$ cat src/rtl/mem_access_unit_pkg.sv
// Shared types for the load/store unit: FSM states, load/store funct3 encodings
// and the funct3 legality check.
package mem_access_unit_pkg;

    typedef enum logic [1:0] {
        IDLE  = 2'd0,
        BEAT0 = 2'd1,
        BEAT1 = 2'd2,
        RESP  = 2'd3
    } mau_state_t;

    typedef enum logic [2:0] {
        LF3_LB  = 3'b000,
        LF3_LH  = 3'b001,
        LF3_LW  = 3'b010,
        LF3_LD  = 3'b011,
        LF3_LBU = 3'b100,
        LF3_LHU = 3'b101,
        LF3_LWU = 3'b110
    } load_funct3_t;

    typedef enum logic [2:0] {
        SF3_SB = 3'b000,
        SF3_SH = 3'b001,
        SF3_SW = 3'b010,
        SF3_SD = 3'b011
    } store_funct3_t;

    // Doubleword encodings only exist on a 64-bit data path.
    function automatic logic mau_funct3_legal(input logic we, input logic [2:0] f3, input bit wide);
        logic ok;
        ok = 1'b0;
        if (we) begin
            case (f3)
                SF3_SB, SF3_SH, SF3_SW: ok = 1'b1;
                SF3_SD:                 ok = wide;
                default:                ok = 1'b0;
            endcase
        end else begin
            case (f3)
                LF3_LB, LF3_LH, LF3_LW, LF3_LBU, LF3_LHU: ok = 1'b1;
                LF3_LD, LF3_LWU:                          ok = wide;
                default:                                  ok = 1'b0;
            endcase
        end
        return ok;
    endfunction

endpackage

$ cat src/rtl/mem_access_unit_load_align.sv
// Combinational load aligner: shifts the requested bytes of one or two beats
// down to lane 0 and sign- or zero-extends them to DATA_W.
module mau_load_align
    import mem_access_unit_pkg::*;
#(
    parameter int DATA_W = 32,
    parameter int OFS_W  = 2
) (
    input  logic [DATA_W-1:0] i_lo,
    input  logic [DATA_W-1:0] i_hi,
    input  logic [OFS_W-1:0]  i_ofs,
    input  logic [2:0]        i_funct3,
    output logic [DATA_W-1:0] o_data
);

    logic [2*DATA_W-1:0] w_pair;
    logic [DATA_W-1:0]   w_lane;
    logic [DATA_W-1:0]   w_keep;
    logic                w_sign;

    // Beat 0 supplies the low bytes of the result, beat 1 the overflow bytes.
    assign w_pair = {i_hi, i_lo} >> {i_ofs, 3'b000};
    assign w_lane = w_pair[DATA_W-1:0];

    always_comb begin
        w_keep = '1;
        w_sign = 1'b0;
        case (i_funct3[1:0])
            2'd0:    begin w_keep = DATA_W'(8'hFF);         w_sign = w_lane[7];        end
            2'd1:    begin w_keep = DATA_W'(16'hFFFF);      w_sign = w_lane[15];       end
            2'd2:    begin w_keep = DATA_W'(32'hFFFF_FFFF); w_sign = w_lane[31];       end
            default: begin w_keep = '1;                     w_sign = w_lane[DATA_W-1]; end
        endcase
        if (i_funct3[2]) begin
            w_sign = 1'b0;
        end
    end

    for (genvar gi = 0; gi < DATA_W; gi++) begin : g_ext
        assign o_data[gi] = w_keep[gi] ? w_lane[gi] : w_sign;
    end

endmodule

$ cat src/rtl/mem_access_unit.sv
// Sequenced load/store unit with byte enables and load extension.
// Define MAU_MISALIGNED_EN to split word-crossing accesses into two beats.
module mem_access_unit
    import mem_access_unit_pkg::*;
#(
    parameter int DATA_W = 32,
    parameter int ADDR_W = 32
) (
    input  logic                  clk,
    input  logic                  rst,
    input  logic                  req_valid,
    input  logic                  req_we,
    input  logic [2:0]            req_funct3,
    input  logic [ADDR_W-1:0]     req_addr,
    input  logic [DATA_W-1:0]     req_wdata,
    output logic                  req_ready,
    output logic                  resp_valid,
    output logic [DATA_W-1:0]     resp_rdata,
    output logic                  resp_err,
    output logic                  mem_read,
    output logic                  mem_write,
    output logic [ADDR_W-1:0]     mem_address,
    output logic [DATA_W/8-1:0]   mem_byte_enable,
    output logic [DATA_W-1:0]     mem_wdata,
    input  logic [DATA_W-1:0]     mem_rdata,
    input  logic                  mem_resp
);

    localparam int BYTES = DATA_W / 8;
    localparam int OFS_W = $clog2(BYTES);
    localparam bit WIDE  = (DATA_W == 64);
`ifdef MAU_MISALIGNED_EN
    localparam int SPAN = 2;
`else
    localparam int SPAN = 1;
`endif
    localparam int PAIR_BE_W = SPAN * BYTES;
    localparam int PAIR_D_W  = SPAN * DATA_W;

    mau_state_t r_state, w_state_next;

    logic              r_we;
    logic [2:0]        r_funct3;
    logic [ADDR_W-1:0] r_addr;
    logic [DATA_W-1:0] r_wdata;

    logic              r_req_ready, r_resp_valid, r_resp_err, r_mem_read, r_mem_write;
    logic [DATA_W-1:0] r_resp_rdata, r_mem_wdata;
    logic [ADDR_W-1:0] r_mem_address;
    logic [BYTES-1:0]  r_mem_byte_enable;

    logic              w_req_ready_next, w_resp_valid_next, w_resp_err_next, w_mem_read_next, w_mem_write_next;
    logic [DATA_W-1:0] w_resp_rdata_next, w_mem_wdata_next;
    logic [ADDR_W-1:0] w_mem_address_next;
    logic [BYTES-1:0]  w_mem_byte_enable_next;

    logic                 w_accept, w_cur_we, w_bad;
    logic [2:0]           w_cur_funct3;
    logic [ADDR_W-1:0]    w_cur_addr, w_base_addr;
    logic [DATA_W-1:0]    w_cur_wdata, w_align_lo, w_align_hi, w_load_data;
    logic [OFS_W-1:0]     w_ofs;
    logic [2*BYTES-1:0]   w_size_mask;
    logic [PAIR_BE_W-1:0] w_be_pair;
    logic [PAIR_D_W-1:0]  w_wdata_pair;

    // Decode from the live request in the accept cycle, from the latched copy afterwards.
    assign w_accept     = r_req_ready & req_valid;
    assign w_cur_we     = w_accept ? req_we     : r_we;
    assign w_cur_funct3 = w_accept ? req_funct3 : r_funct3;
    assign w_cur_addr   = w_accept ? req_addr   : r_addr;
    assign w_cur_wdata  = w_accept ? req_wdata  : r_wdata;
    assign w_ofs        = w_cur_addr[OFS_W-1:0];
    assign w_base_addr  = {w_cur_addr[ADDR_W-1:OFS_W], {OFS_W{1'b0}}};

    always_comb begin
        case (w_cur_funct3[1:0])
            2'd0:    w_size_mask = (2*BYTES)'(8'h01);
            2'd1:    w_size_mask = (2*BYTES)'(8'h03);
            2'd2:    w_size_mask = (2*BYTES)'(8'h0F);
            default: w_size_mask = (2*BYTES)'(8'hFF);
        endcase
    end

    assign w_be_pair    = PAIR_BE_W'(w_size_mask << w_ofs);
    assign w_wdata_pair = PAIR_D_W'({{DATA_W{1'b0}}, w_cur_wdata} << {w_ofs, 3'b000});

`ifdef MAU_MISALIGNED_EN
    logic              w_split;
    logic [DATA_W-1:0] r_hold;

    assign w_split    = |w_be_pair[2*BYTES-1:BYTES];
    assign w_bad      = ~mau_funct3_legal(w_cur_we, w_cur_funct3, WIDE);
    assign w_align_lo = (r_state == BEAT1) ? r_hold : mem_rdata;
    assign w_align_hi = (r_state == BEAT1) ? mem_rdata : '0;

    always_ff @(posedge clk) begin
        if (rst) begin
            r_hold <= '0;
        end else if (r_state == BEAT0 && mem_resp) begin
            r_hold <= mem_rdata;
        end
    end
`else
    logic [OFS_W-1:0] w_ofs_mask;

    assign w_ofs_mask = OFS_W'((4'd1 << w_cur_funct3[1:0]) - 4'd1);
    assign w_bad      = ~mau_funct3_legal(w_cur_we, w_cur_funct3, WIDE) | (|(w_ofs & w_ofs_mask));
    assign w_align_lo = mem_rdata;
    assign w_align_hi = '0;
`endif

    mau_load_align #(
        .DATA_W (DATA_W),
        .OFS_W  (OFS_W)
    ) u_load_align (
        .i_lo     (w_align_lo),
        .i_hi     (w_align_hi),
        .i_ofs    (r_addr[OFS_W-1:0]),
        .i_funct3 (r_funct3),
        .o_data   (w_load_data)
    );

    always_ff @(posedge clk) begin
        if (rst) begin
            r_state <= IDLE;
        end else begin
            r_state <= w_state_next;
        end
    end

    always_comb begin
        w_state_next = r_state;
        case (r_state)
            IDLE: begin
                if (w_accept) begin
                    w_state_next = w_bad ? RESP : BEAT0;
                end
            end
            BEAT0: begin
                if (mem_resp) begin
`ifdef MAU_MISALIGNED_EN
                    w_state_next = w_split ? BEAT1 : RESP;
`else
                    w_state_next = RESP;
`endif
                end
            end
`ifdef MAU_MISALIGNED_EN
            BEAT1: begin
                if (mem_resp) begin
                    w_state_next = RESP;
                end
            end
`endif
            default: w_state_next = IDLE;
        endcase
    end

    // Memory and response outputs are computed for the next state and registered.
    always_comb begin
        w_req_ready_next       = (w_state_next == IDLE);
        w_resp_valid_next      = (w_state_next == RESP);
        w_resp_err_next        = (w_state_next == RESP) && (r_state == IDLE);
        w_resp_rdata_next      = '0;
        w_mem_read_next        = 1'b0;
        w_mem_write_next       = 1'b0;
        w_mem_address_next     = '0;
        w_mem_byte_enable_next = '0;
        w_mem_wdata_next       = '0;
        if (w_state_next == BEAT0) begin
            w_mem_read_next        = ~w_cur_we;
            w_mem_write_next       = w_cur_we;
            w_mem_address_next     = w_base_addr;
            w_mem_byte_enable_next = w_be_pair[BYTES-1:0];
            w_mem_wdata_next       = w_wdata_pair[DATA_W-1:0];
        end
`ifdef MAU_MISALIGNED_EN
        if (w_state_next == BEAT1) begin
            w_mem_read_next        = ~w_cur_we;
            w_mem_write_next       = w_cur_we;
            w_mem_address_next     = w_base_addr + ADDR_W'(BYTES);
            w_mem_byte_enable_next = w_be_pair[2*BYTES-1:BYTES];
            w_mem_wdata_next       = w_wdata_pair[2*DATA_W-1:DATA_W];
        end
`endif
        if (w_state_next == RESP && r_state != IDLE && !r_we) begin
            w_resp_rdata_next = w_load_data;
        end
    end

    always_ff @(posedge clk) begin
        if (rst) begin
            r_we              <= 1'b0;
            r_funct3          <= '0;
            r_addr            <= '0;
            r_wdata           <= '0;
            r_req_ready       <= 1'b0;
            r_resp_valid      <= 1'b0;
            r_resp_err        <= 1'b0;
            r_resp_rdata      <= '0;
            r_mem_read        <= 1'b0;
            r_mem_write       <= 1'b0;
            r_mem_address     <= '0;
            r_mem_byte_enable <= '0;
            r_mem_wdata       <= '0;
        end else begin
            if (w_accept) begin
                r_we     <= req_we;
                r_funct3 <= req_funct3;
                r_addr   <= req_addr;
                r_wdata  <= req_wdata;
            end
            r_req_ready       <= w_req_ready_next;
            r_resp_valid      <= w_resp_valid_next;
            r_resp_err        <= w_resp_err_next;
            r_resp_rdata      <= w_resp_rdata_next;
            r_mem_read        <= w_mem_read_next;
            r_mem_write       <= w_mem_write_next;
            r_mem_address     <= w_mem_address_next;
            r_mem_byte_enable <= w_mem_byte_enable_next;
            r_mem_wdata       <= w_mem_wdata_next;
        end
    end

    assign req_ready       = r_req_ready;
    assign resp_valid      = r_resp_valid;
    assign resp_err        = r_resp_err;
    assign resp_rdata      = r_resp_rdata;
    assign mem_read        = r_mem_read;
    assign mem_write       = r_mem_write;
    assign mem_address     = r_mem_address;
    assign mem_byte_enable = r_mem_byte_enable;
    assign mem_wdata       = r_mem_wdata;

endmodule

$ cat config.mk
export PLATFORM = asap7
export DESIGN_NAME = mem_access_unit
export DESIGN_NICKNAME = d
export VERILOG_FILES = /design/src/rtl/mem_access_unit_pkg.sv /design/src/rtl/mem_access_unit_load_align.sv /design/src/rtl/mem_access_unit.sv
export SDC_FILE = /design/constraint.sdc
export NUM_CORES = 1
export LEC_CHECK = 0
export ABC_AREA = 1
export BUFFER_PORTS_ARGS = -buffer_cell BUFx2_ASAP7_75t_R
export CAP_MARGIN = 20
export CELL_PAD_IN_SITES_DETAIL_PLACEMENT = 1
export CELL_PAD_IN_SITES_GLOBAL_PLACEMENT = 2
export CORE_MARGIN = 1
export CORE_UTILIZATION = 34
export CORNER = BC
export DETAILED_ROUTE_END_ITERATION = 8
export GPL_TIMING_DRIVEN = 0
export PLACE_DENSITY = 0.9
export SLEW_MARGIN = 40
export SYNTH_ARGS = -nofsm -noshare
export SYNTH_HDL_FRONTEND = slang
export SYNTH_SLANG_ARGS = --single-unit
$ cat constraint.sdc
# times in ps, capacitances in fF
create_clock -name clk -period 310 [get_ports clk]
set_input_delay 46.5 -clock clk [delete_from_list [all_inputs] [get_ports clk]]
set_output_delay 46.5 -clock clk [all_outputs]
set_load 10 [all_outputs]
==> results.json, run 1 <==
{
  "finalSetupTns_ps": 0,
  "ys_async_sr_fraction_pct": 0,
  "grt_pass1_vias": 7701,
  "area_growth_pct": 22.0,
  "cts_resized": 0,
  "nets": 1225,
  "io_pins": 209,
  "initial_core_util_pct": 34.3,
  "yosysUniqueCellTypes": 28,
  "hold_path_depth": 4,
  "synth_ff_type": "DFFHQNx1",
  "rows": 67,
  "cts_hold_buf": 0,
  "start_kind": "flip-flop",
  "grt_max_degree": 17,
  "synth.most_common_cell": "DFFHQNx1",
  "port_buffers": 206,
  "synth-seq-cells": 172,
  "dp_hpwl_um": 2170,
  "root_buffer": "BUFx4",
  "status": "finished clean",
  "cts_tree": "built",
  "netlist.area_leader.share_pct": 44.5,
  "drv_slew": 0,
  "setup-violations-final": 0,
  "cp.arrival_ps": 216,
  "path_clk_slew_ps": 17,
  "maxCapViolations": 0,
  "cts_num_sinks": 172,
  "finalWeightedCongestion": 0.549,
  "synth_area_leaders": "DFFHQNx1 (45%), NOR2x1 (10%), AO21x1 (8.0%)",
  "synthTopCellsByCount": "DFFHQNx1 (172), INVx1 (157), NOR2x1 (135)",
  "coreArea_um2": 328,
  "worstReg2RegStart": "req_ready$_SDFF_PP0_",
  "cellPowerDensity_nw_per_um2": 15500,
  "yosys.area_share.simple_pct": 26.1,
  "finalClockSkew_ps": 5.64,
  "grt_use_total_pct": 8.02,
  "first_pass_iters": 3,
  "synth_top_area_cell": "DFFHQNx1",
  "end_kind": "output port",
  "synth_comb_area_leader": "simple AND/OR/NAND/NOR gates",
  "post_cts.repair.setup_buffers": 0,
  "syn_area_per_cell_um2": 0.126,
  "synth_fa_ha_area_share_pct": 0,
  "cts_buffers": 17,
  "n_antenna_cell": 0,
  "ys_warn_count": 1,
  "finalCriticalPeriod_ps": 263,
  "dieWidth_um": 20.2,
  "wire_per_inst_um": 2.12,
  "wl_m4_um": 221,
  "p_leak_nw": 82.2,
  "grt_overflow": 0,
  "ir_worst_vdd_uv": 4770,
  "rsz0062_at_grt": "no",
  "die_h_um": 20.2,
  "hp-start": "req_wdata[6]",
  "hold_end": "r_wdata[6]$_SDFF_PP0_",
  "crit_path_max_fanout": 10,
  "worstSkewPairLatency_ps": 65,
  "ant_nets": 0,
  "worst-setup-path-type": "flip-flop to output port",
  "syn_area_um2": 113,
  "fin_hold_ws_ps": 5.98,
  "vias_per_cell": 6.10,
  "synth_compound_area_share_pct": 18.7,
  "drc": 0,
  "clock.fmax_mhz": 3810,
  "crit_required_ps": 264,
  "m2_length_um": 1080,
  "min_path_type": "input port to flip-flop",
  "period_share_pct": 84.7,
  "r2r_cells": 11,
  "vias": 7732,
  "drive_above_1_share_pct": 37.0,
  "synth-xor-area-share_pct": 0,
  "rrSetupSlack_ps": 48,
  "yosysSeqAreaShare_pct": 44.5,
  "cts.path.max_buffers": 2,
  "final-hold-violation-count": 0,
  "syn_inst": 895,
  "drt_iter0_markers": 109,
  "dieArea_um2": 408,
  "wirelength_um": 2690,
  "reg2reg_to": "mem_wdata[30]$_SDFF_PP0_",
  "dr_wl_m3_um": 1250,
  "htree_levels": 4,
  "max-slew-margin-rel_pct": 72.1,
  "tightest_slew_ps": 89.3,
  "grt_pass1_wl_um": 4080
}
report_power, final:
| group | switching (mW) | internal, mW | total (mW) |
|---|---|---|---|
| combinational | 0.280 | 0.173 | 0.453 |
| sequential | 0.0117 | 0.891 | 0.902 |
| clock | 0.360 | 0.413 | 0.773 |
| total | 0.652 | 1.48 | 2.13 |
worst max-delay path, cell delays in order, from the launching register on:
cell	delay, ps
DFFHQNx1	37
BUFx4f	20
INVx2	12
BUFx3	23
BUFx2	28
BUFx2	30
layout make-up:
class                           instances  area [um2]
Clock buffer                           21        4.27
Tie cell                                2      0.0875
Buffer                                 59        5.04
Fill cell                            2124         191
Clock inverter                         11        1.57
Inverter                              158        6.93
Sequential cell                       172        50.2
Multi-Input combinational cell        505        50.5
Tap cell                              134        3.91
Timing Repair Buffer                  206        15.0
placed cells by master (no fill, tap or decap), types with 2 or more instances in the layout:
cell type	Yosys	final
BUFx2	50	256
DFFHQNx1	172	172
INVx1	157	157
NOR2x1	135	135
AO21x1	103	103
AND2x2	50	50
NAND2x1	41	41
AOI21x1	40	40
OA21x2	27	27
NOR2x2	20	20
NOR3x1	19	19
BUFx10	0	16
OR2x2	15	15
OAI21x1	14	14
OA22x2	9	9
OR4x1	7	7
AOI22x1	7	7
NAND3x1	6	6
AO221x1	5	5
BUFx3	4	4
AND3x1	4	4
INVx5	0	4
BUFx4f	1	3
BUFx12f	3	3
TIELOx1	1	2
INVx3	0	2
CKINVDCx5p33	0	2
INVx6	0	2
metal layers:
| layer | vias to the layer above | share of wire [%] | track usage (%) |
|---|---|---|---|
| M6 | 0 | 0 | 0 |
| M2 | 4014 | 40 | 17.7 |
| M4 | 128 | 8.2 | 2.73 |
| M7 | - | 0 | 0 |
| M1 | 3205 | - | - |
| M3 | 385 | 46 | 15.9 |
| M5 | 0 | 5.0 | 2.82 |
cell families after synthesis:
family          after synthesis
flops                       172
other cells                   1
simple gates                300
buf+inv                     217
compound gates              205
worst max path at each step:
stage / start / endpoint / slack, ps / cells past startpoint
floorplan: req_ready$_SDFF_PP0_ / mem_address[10]$_SDFF_PP0_ / 78 / 12
global placement: req_valid / mem_wdata[27]$_SDFF_PP0_ / 38 / 11
detailed placement: req_valid / mem_address[9]$_SDFF_PP0_ / 38 / 11
CTS: req_ready$_SDFF_PP0_ / req_ready / 45 / 5
global route: req_ready$_SDFF_PP0_ / mem_wdata[30]$_SDFF_PP0_ / 36 / 11
finish: req_ready$_SDFF_PP0_ / req_ready / 47 / 5
state kept, by name, summed over array words and instances (netlist names):
name	flops
mem_address	30
mem_wdata	32
r_addr	32
resp_rdata	32
r_wdata	32
resp_err	1
r_state	2
req_ready	1
r_we	1
mem_read	1
mem_write	1
r_funct3	3
mem_byte_enable	4
through the flow:
step           setup WS [ps]  util (%)  power (mW)  instances  cell area [um2]
2_1_floorplan           78.1         -        1.29        896              113
3_3_place_gp            37.9      40.1        1.38       1236              132
3_5_place_dp            37.7      40.1        1.38       1236              132
4_1_cts                 45.1      41.9        2.14       1268              138
5_1_grt                 35.6      41.9        2.18       1268              138
6_report                47.5      41.9        2.13       1268              138
(Power assumes the default switching activity.)
==> inputs of run 2 (changes only) <==
==> constraint.sdc (replaced) <==
# times in ps, capacitances in fF
create_clock -name clk -period 260 [get_ports clk]
set_input_delay 39 -clock clk [delete_from_list [all_inputs] [get_ports clk]]
set_output_delay 39 -clock clk [all_outputs]
set_load 10 [all_outputs]
==> run 2 against run 1 <==
Highest routed layer unchanged. Sequential share of layout area down 0.54 points. Critical endpoint unchanged. Clock skew up 0.053 ps. Setup slack worse by 37 ps. Critical path type unchanged. Flip-flop and latch count unchanged. Via count up 1.7%. Critical path depth unchanged. Routed wire length up 0.67%. Die area unchanged. Utilization up 0.63 points. Register-to-register slack worse by 32 ps.
==> results.json, run 2 (synthesis gave the netlist of run 1 again) <==
{
  "status": "finished clean",
  "cts_tree": "built",
  "wl_m4_um": 220,
  "cellPowerDensity_nw_per_um2": 18300,
  "nets": 1250,
  "mostFrequentLayoutCells": "BUFx2 (273), DFFHQNx1 (172), INVx1 (156), NOR2x1 (135), AO21x1 (103)",
  "initial_core_util_pct": 34.3,
  "critPathBufInv": 5,
  "grt_use_total_pct": 8.08,
  "start_kind": "flip-flop",
  "cts.path.max_buffers": 2,
  "hp-start": "req_wdata[8]",
  "end_kind": "output port",
  "area_growth_pct": 23.9,
  "finalClockSkew_ps": 5.69,
  "drc": 0,
  "n_antenna_cell": 0,
  "drt_iter0_markers": 103,
  "max-slew-margin-rel_pct": 72.0,
  "grtUsagem2_pct": 17.8,
  "dp_hpwl_um": 2170,
  "maxCapViolations": 0,
  "final-hold-violation-count": 0,
  "finalNonFillerCells": 1293,
  "path_clk_slew_ps": 16,
  "period_share_pct": 96.0,
  "crit_path_max_fanout": 10,
  "grt_max_degree": 17,
  "worstReg2RegStart": "req_ready$_SDFF_PP0_",
  "dp_cells": 1236,
  "vias_per_cell": 6.08,
  "r2r_cells": 10,
  "path_common_cell": "BUFx3",
  "grt_overflow": 0,
  "final_common_cell": "BUFx2",
  "path_delay_family": "buffers and inverters",
  "n_fill_cell": 2133,
  "use_m3_pct": 16.2,
  "finalSetupTns_ps": 0,
  "ir_worst_vdd_uv": 5680,
  "grt_pass1_vias": 7807,
  "worst-setup-path-type": "flip-flop to output port",
  "coreArea_um2": 328,
  "worstSkewPairLatency_ps": 65,
  "fin_util_pct": 42.5,
  "slowest_delay_ps": 37,
  "die_h_um": 20.2,
  "fin_hold_ws_ps": 1.13,
  "grt_pass1_wl_um": 4110,
  "root_buffer": "BUFx4",
  "rows": 67,
  "m2_length_um": 1090,
  "reg2reg_to": "mem_wdata[29]$_SDFF_PP0_",
  "cp.arrival_ps": 211,
  "min_path_type": "input port to flip-flop",
  "cts_num_sinks": 172,
  "hold_path_depth": 4,
  "critPathSlowestCell": "DFFHQNx1",
  "wire_per_inst_um": 2.10,
  "drive_above_1_share_pct": 38.5,
  "port_buffers": 206,
  "drv_slew": 0,
  "finalCriticalPeriod_ps": 250,
  "crit_required_ps": 221,
  "clock.fmax_mhz": 4010,
  "setup-violations-final": 0,
  "vias": 7862,
  "grtUsagem4_pct": 2.76,
  "wirelength_um": 2710,
  "io_pins": 209,
  "finalWeightedCongestion": 0.549,
  "first_pass_iters": 4,
  "tightest_slew_ps": 89.6,
  "dieWidth_um": 20.2,
  "hold_end": "r_wdata[8]$_SDFF_PP0_",
  "rsz0062_at_grt": "no",
  "rrSetupSlack_ps": 16,
  "ant_nets": 0,
  "p_leak_nw": 84.0,
  "htree_levels": 4,
  "dr_wl_m3_um": 1270,
  "crit_chain": "BUFx4f > INVx2 > BUFx3 > BUFx2 > BUFx3",
  "cts_buffers": 17,
  "top_usage_layer": "M2",
  "dieArea_um2": 408
}
run 2: what timing repair did:
action                     CTS  global route
hold endpoints to repair    17             3
hold buffers                16             3
setup endpoints to repair    0            40
resized for setup            0             3
setup buffers                0             6
run 2: stage by stage:
| stage | setup WS [ps] | power [mW] | cell area [um2] |
|---|---|---|---|
| global placement | -4.62 | 1.65 | 132 |
| floorplan | 28.1 | 1.54 | 113 |
| CTS | 0.0411 | 2.56 | 139 |
| detailed placement | -4.85 | 1.65 | 132 |
| finish | 10.3 | 2.55 | 140 |
| global route | 0.167 | 2.61 | 140 |
run 2: worst max-delay path by stage:
stage                                       to                  from  cells after the start  slack (ps)
floorplan           mem_address[10]$_SDFF_PP0_  req_ready$_SDFF_PP0_                     12          28
global placement      mem_wdata[27]$_SDFF_PP0_             req_valid                     11          -5
detailed placement   mem_address[9]$_SDFF_PP0_             req_valid                     11          -5
CTS                   mem_wdata[30]$_SDFF_PP0_  req_ready$_SDFF_PP0_                     11        0.04
global route                         req_ready  req_ready$_SDFF_PP0_                      5         0.2
finish                               req_ready  req_ready$_SDFF_PP0_                      5          10
run 2: layout make-up:
cell class                      instances  area (um2)  area share, %
Tap cell                              134        3.91           2.80
Clock inverter                         11        1.57           1.13
Multi-Input combinational cell        505        50.5           36.2
Buffer                                 59        5.06           3.62
Sequential cell                       172        50.2           35.9
Timing Repair Buffer                  231        17.1           12.2
Clock buffer                           21        4.27           3.06
Inverter                              158        6.94           4.97
Tie cell                                2      0.0875         0.0627
run 2: per-layer routing:
metal	up-vias	part of all wire (%)
M1	3255	-
M5	0	4.7
M4	128	8.1
M2	4091	40
M7	-	0
M3	388	47
M6	0	0
run 2: power breakdown:
group          internal [mW]  switching [mW]  total (mW)  leakage [nW]
combinational          0.215           0.336       0.551          50.8
clock                  0.492           0.430       0.922          5.00
sequential              1.06          0.0140        1.08          28.2
run 2: worst register-to-register path: stages (launching register included):
cell      delay (ps)
DFFHQNx1          37
BUFx4f            20
INVx2             13
NAND2x2           18
NAND2x1           17
OAI21x1           15
INVx1             23
BUFx2             31
BUFx2             37
NAND2x1           17
AOI21x1           10
==> inputs of run 3 (changes only) <==
--- a/config.mk
+++ b/config.mk
@@ -11,12 +11,14 @@
 export CELL_PAD_IN_SITES_DETAIL_PLACEMENT = 1
 export CELL_PAD_IN_SITES_GLOBAL_PLACEMENT = 2
 export CORE_MARGIN = 1
-export CORE_UTILIZATION = 34
+export CORE_UTILIZATION = 35
 export CORNER = BC
 export DETAILED_ROUTE_END_ITERATION = 8
 export GPL_TIMING_DRIVEN = 0
-export PLACE_DENSITY = 0.9
+export PLACE_DENSITY = 0.91
 export SLEW_MARGIN = 40
 export SYNTH_ARGS = -nofsm -noshare
 export SYNTH_HDL_FRONTEND = slang
+export SYNTH_HIERARCHICAL = 1
+export SYNTH_MINIMUM_KEEP_SIZE = 0
 export SYNTH_SLANG_ARGS = --single-unit
==> run 3 against run 2 <==
Non-clock buffer count rose by 21. Register-to-register slack got worse by 5 ps. Hold slack improved by 1.2 ps. Critical path depth rose by 6. First-iteration DRC count rose by 8.7%. Critical path type is now flip-flop to flip-flop. Critical endpoint is now mem_wdata[31]$_SDFF_PP0_. Largest power group unchanged.
==> results.json, run 3 <==
{
  "status": "finished clean",
  "syn_area_um2": 121,
  "grt_use_total_pct": 8.73,
  "drc": 0,
  "maxCapViolations": 0,
  "post_cts.repair.setup_buffers": 0,
  "crit_required_ps": 312,
  "n_antenna_cell": 0,
  "syn_inst": 988,
  "ys_warn_count": 33,
  "p_total_mw": 2.69,
  "fin_util_pct": 44.6,
  "ant_nets": 0,
  "rsz0062_at_grt": "no",
  "synth-seq-cells": 172,
  "grt_overflow": 0,
  "p_int_mw": 1.83,
  "first_pass_iters": 3,
  "finalCriticalPeriod_ps": 249,
  "finalClockSkew_ps": 5.08,
  "m2_length_um": 1240,
  "setup-violations-final": 0,
  "vias": 8790,
  "max-slew-margin-rel_pct": 69.6,
  "cts_resized": 0,
  "wire_per_inst_um": 2.10,
  "slowest_delay_ps": 40,
  "worstSkewPairLatency_ps": 66,
  "area_growth_pct": 25.2,
  "end_kind": "flip-flop",
  "finalSetupTns_ps": 0,
  "port_buffers": 205,
  "start_kind": "flip-flop",
  "crit_path_max_fanout": 10,
  "synth_top_area_cell": "DFFHQNx1",
  "cts.path.max_buffers": 2,
  "grt_max_degree": 19,
  "dieArea_um2": 424,
  "mostFrequentLayoutCells": "BUFx2 (298), DFFHQNx1 (172), NOR2x1 (160), INVx1 (142), AO21x1 (123)",
  "yosysSeqAreaShare_pct": 41.4,
  "clkPwrFrac_pct": 37.1,
  "cp.arrival_ps": 301,
  "wirelength_um": 3030,
  "htree_levels": 4,
  "synth.most_common_cell": "DFFHQNx1",
  "io_pins": 209,
  "path_clk_slew_ps": 15,
  "synth_area_leaders": "DFFHQNx1 (41%), NOR2x1 (12%), AO21x1 (8.9%)",
  "dieWidth_um": 20.6,
  "initial_core_util_pct": 35.6,
  "p_leak_nw": 91.4,
  "nets": 1394,
  "wl_m4_um": 200,
  "path_common_cell": "BUFx6f",
  "cts_buffers": 17,
  "crit_chain": "BUFx6f > INVx4 > NAND2x2 > NAND2x1 > OAI21x1 > AOI21x1 > OAI21x1 > NAND3x1 > BUFx6f > BUFx6f > AOI21x1",
  "syn_area_per_cell_um2": 0.123,
  "die_h_um": 20.6,
  "final-hold-violation-count": 0,
  "root_buffer": "BUFx4",
  "top_layer_used": "M5",
  "swShare_pct": 32.2,
  "drt_iter0_markers": 112,
  "ys_async_sr_fraction_pct": 0,
  "dr_wl_m3_um": 1430,
  "n_fill_cell": 2337,
  "vias_per_cell": 6.11,
  "path_delay_family": "buffers and inverters",
  "min_path_type": "input port to flip-flop",
  "p_switching_uw": 867,
  "critPathSlowestCell": "DFFHQNx1",
  "netlist.area_leader.share_pct": 41.4,
  "yosysUniqueCellTypes": 26,
  "multiInputGateArea_um2": 58.5,
  "cts_num_sinks": 172,
  "final_common_cell": "BUFx2",
  "ir_worst_vdd_uv": 5670,
  "rows": 68,
  "drv_slew": 0,
  "clock.fmax_mhz": 4020,
  "seq_area_um2": 50.2,
  "grt_pass1_vias": 8782,
  "tightest_slew_ps": 97.2,
  "cellPowerDensity_nw_per_um2": 17800,
  "seq_power_share_pct": 39.9,
  "finalWeightedCongestion": 0.557,
  "cts_tree": "built",
  "synthTopCellsByCount": "DFFHQNx1 (172), NOR2x1 (160), INVx1 (142)",
  "coreArea_um2": 340,
  "p_comb_share_pct": 22.9,
  "critPathBufInv": 4,
  "period_share_pct": 95.7,
  "synth_ff_type": "DFFHQNx1",
  "drive_above_1_share_pct": 39.6,
  "dp_hpwl_um": 2370,
  "worst-setup-path-type": "flip-flop to flip-flop",
  "grt_pass1_wl_um": 4630
}
-- run 3: final cells by class --
| cell class | count | area share [%] |
|---|---|---|
| tie | 42 | 1.21 |
| sequential | 172 | 33.1 |
| inverter | 146 | 4.29 |
| multi-input combinational | 600 | 38.6 |
| tap | 136 | 2.62 |
| buffer | 69 | 3.87 |
| timing repair buffer | 242 | 11.6 |
| clock inverter | 12 | 1.81 |
| clock buffer | 20 | 2.88 |
-- run 3: tightest hold or removal path, cell delays in order --
cell and delay [ps]:
BUFx2 10, INVx1 5, OA21x2 18, NOR2x1 7
-- run 3: metal layers --
layer  track usage [%]  vias up
M6                   0        0
M2                19.0     4628
M7                   0        -
M5                3.72        0
M3                17.1      412
M1                   -     3616
M4                2.98      134
-- run 3: kinds of logic after synthesis --
| family | share of synthesized area (%) |
|---|---|
| compound gates | 21.6 |
| buf+inv | 10.2 |
| flops | 41.4 |
| other cells | 0.0361 |
| simple gates | 26.8 |
-- run 3: stage by stage --
| step | setup slack [ps] | area [um2] | hold slack, ps | cells |
|---|---|---|---|---|
| floorplan | 35.6 | 123 | 44.7 | 1029 |
| global placement | 15.7 | 142 | 44.4 | 1370 |
| detailed placement | 13.7 | 142 | 45.6 | 1370 |
| CTS | 14.0 | 150 | 0.0164 | 1422 |
| global route | 1.13 | 152 | 0.00346 | 1439 |
| finish | 11.2 | 152 | 2.29 | 1439 |
-- run 3: power by group through the flow --
stage | clock network, mW | logic [mW] | registers [mW]
6_report | 1.00 | 0.618 | 1.08
5_1_grt | 1.04 | 0.643 | 1.08
4_1_cts | 1.01 | 0.614 | 1.08
3_5_place_dp | 0 | 0.605 | 1.11
3_3_place_gp | 0 | 0.603 | 1.11
2_1_floorplan | 0 | 0.492 | 1.11
-- run 3: worst paths after layout --
| kind | slack, ps | end | cells past startpoint | start |
|---|---|---|---|---|
| setup / recovery | 11 | mem_wdata[31]$_SDFF_PP0_ | 11 | req_ready$_SDFF_PP0_ |
| hold / removal | 2 | r_wdata[4]$_SDFF_PP0_ | 4 | req_wdata[4] |
| setup reg to reg | 11 | mem_wdata[31]$_SDFF_PP0_ | 11 | req_ready$_SDFF_PP0_ |
| hold reg to reg | 45 | mem_address[6]$_SDFF_PP0_ | 2 | r_addr[6]$_SDFF_PP0_ |
-- run 3: timing repair --
item | 4_1_cts | 5_1_grt
setup endpoints to repair | 0 | 0
hold buffers | 20 | 17
hold endpoints to repair | 26 | 18
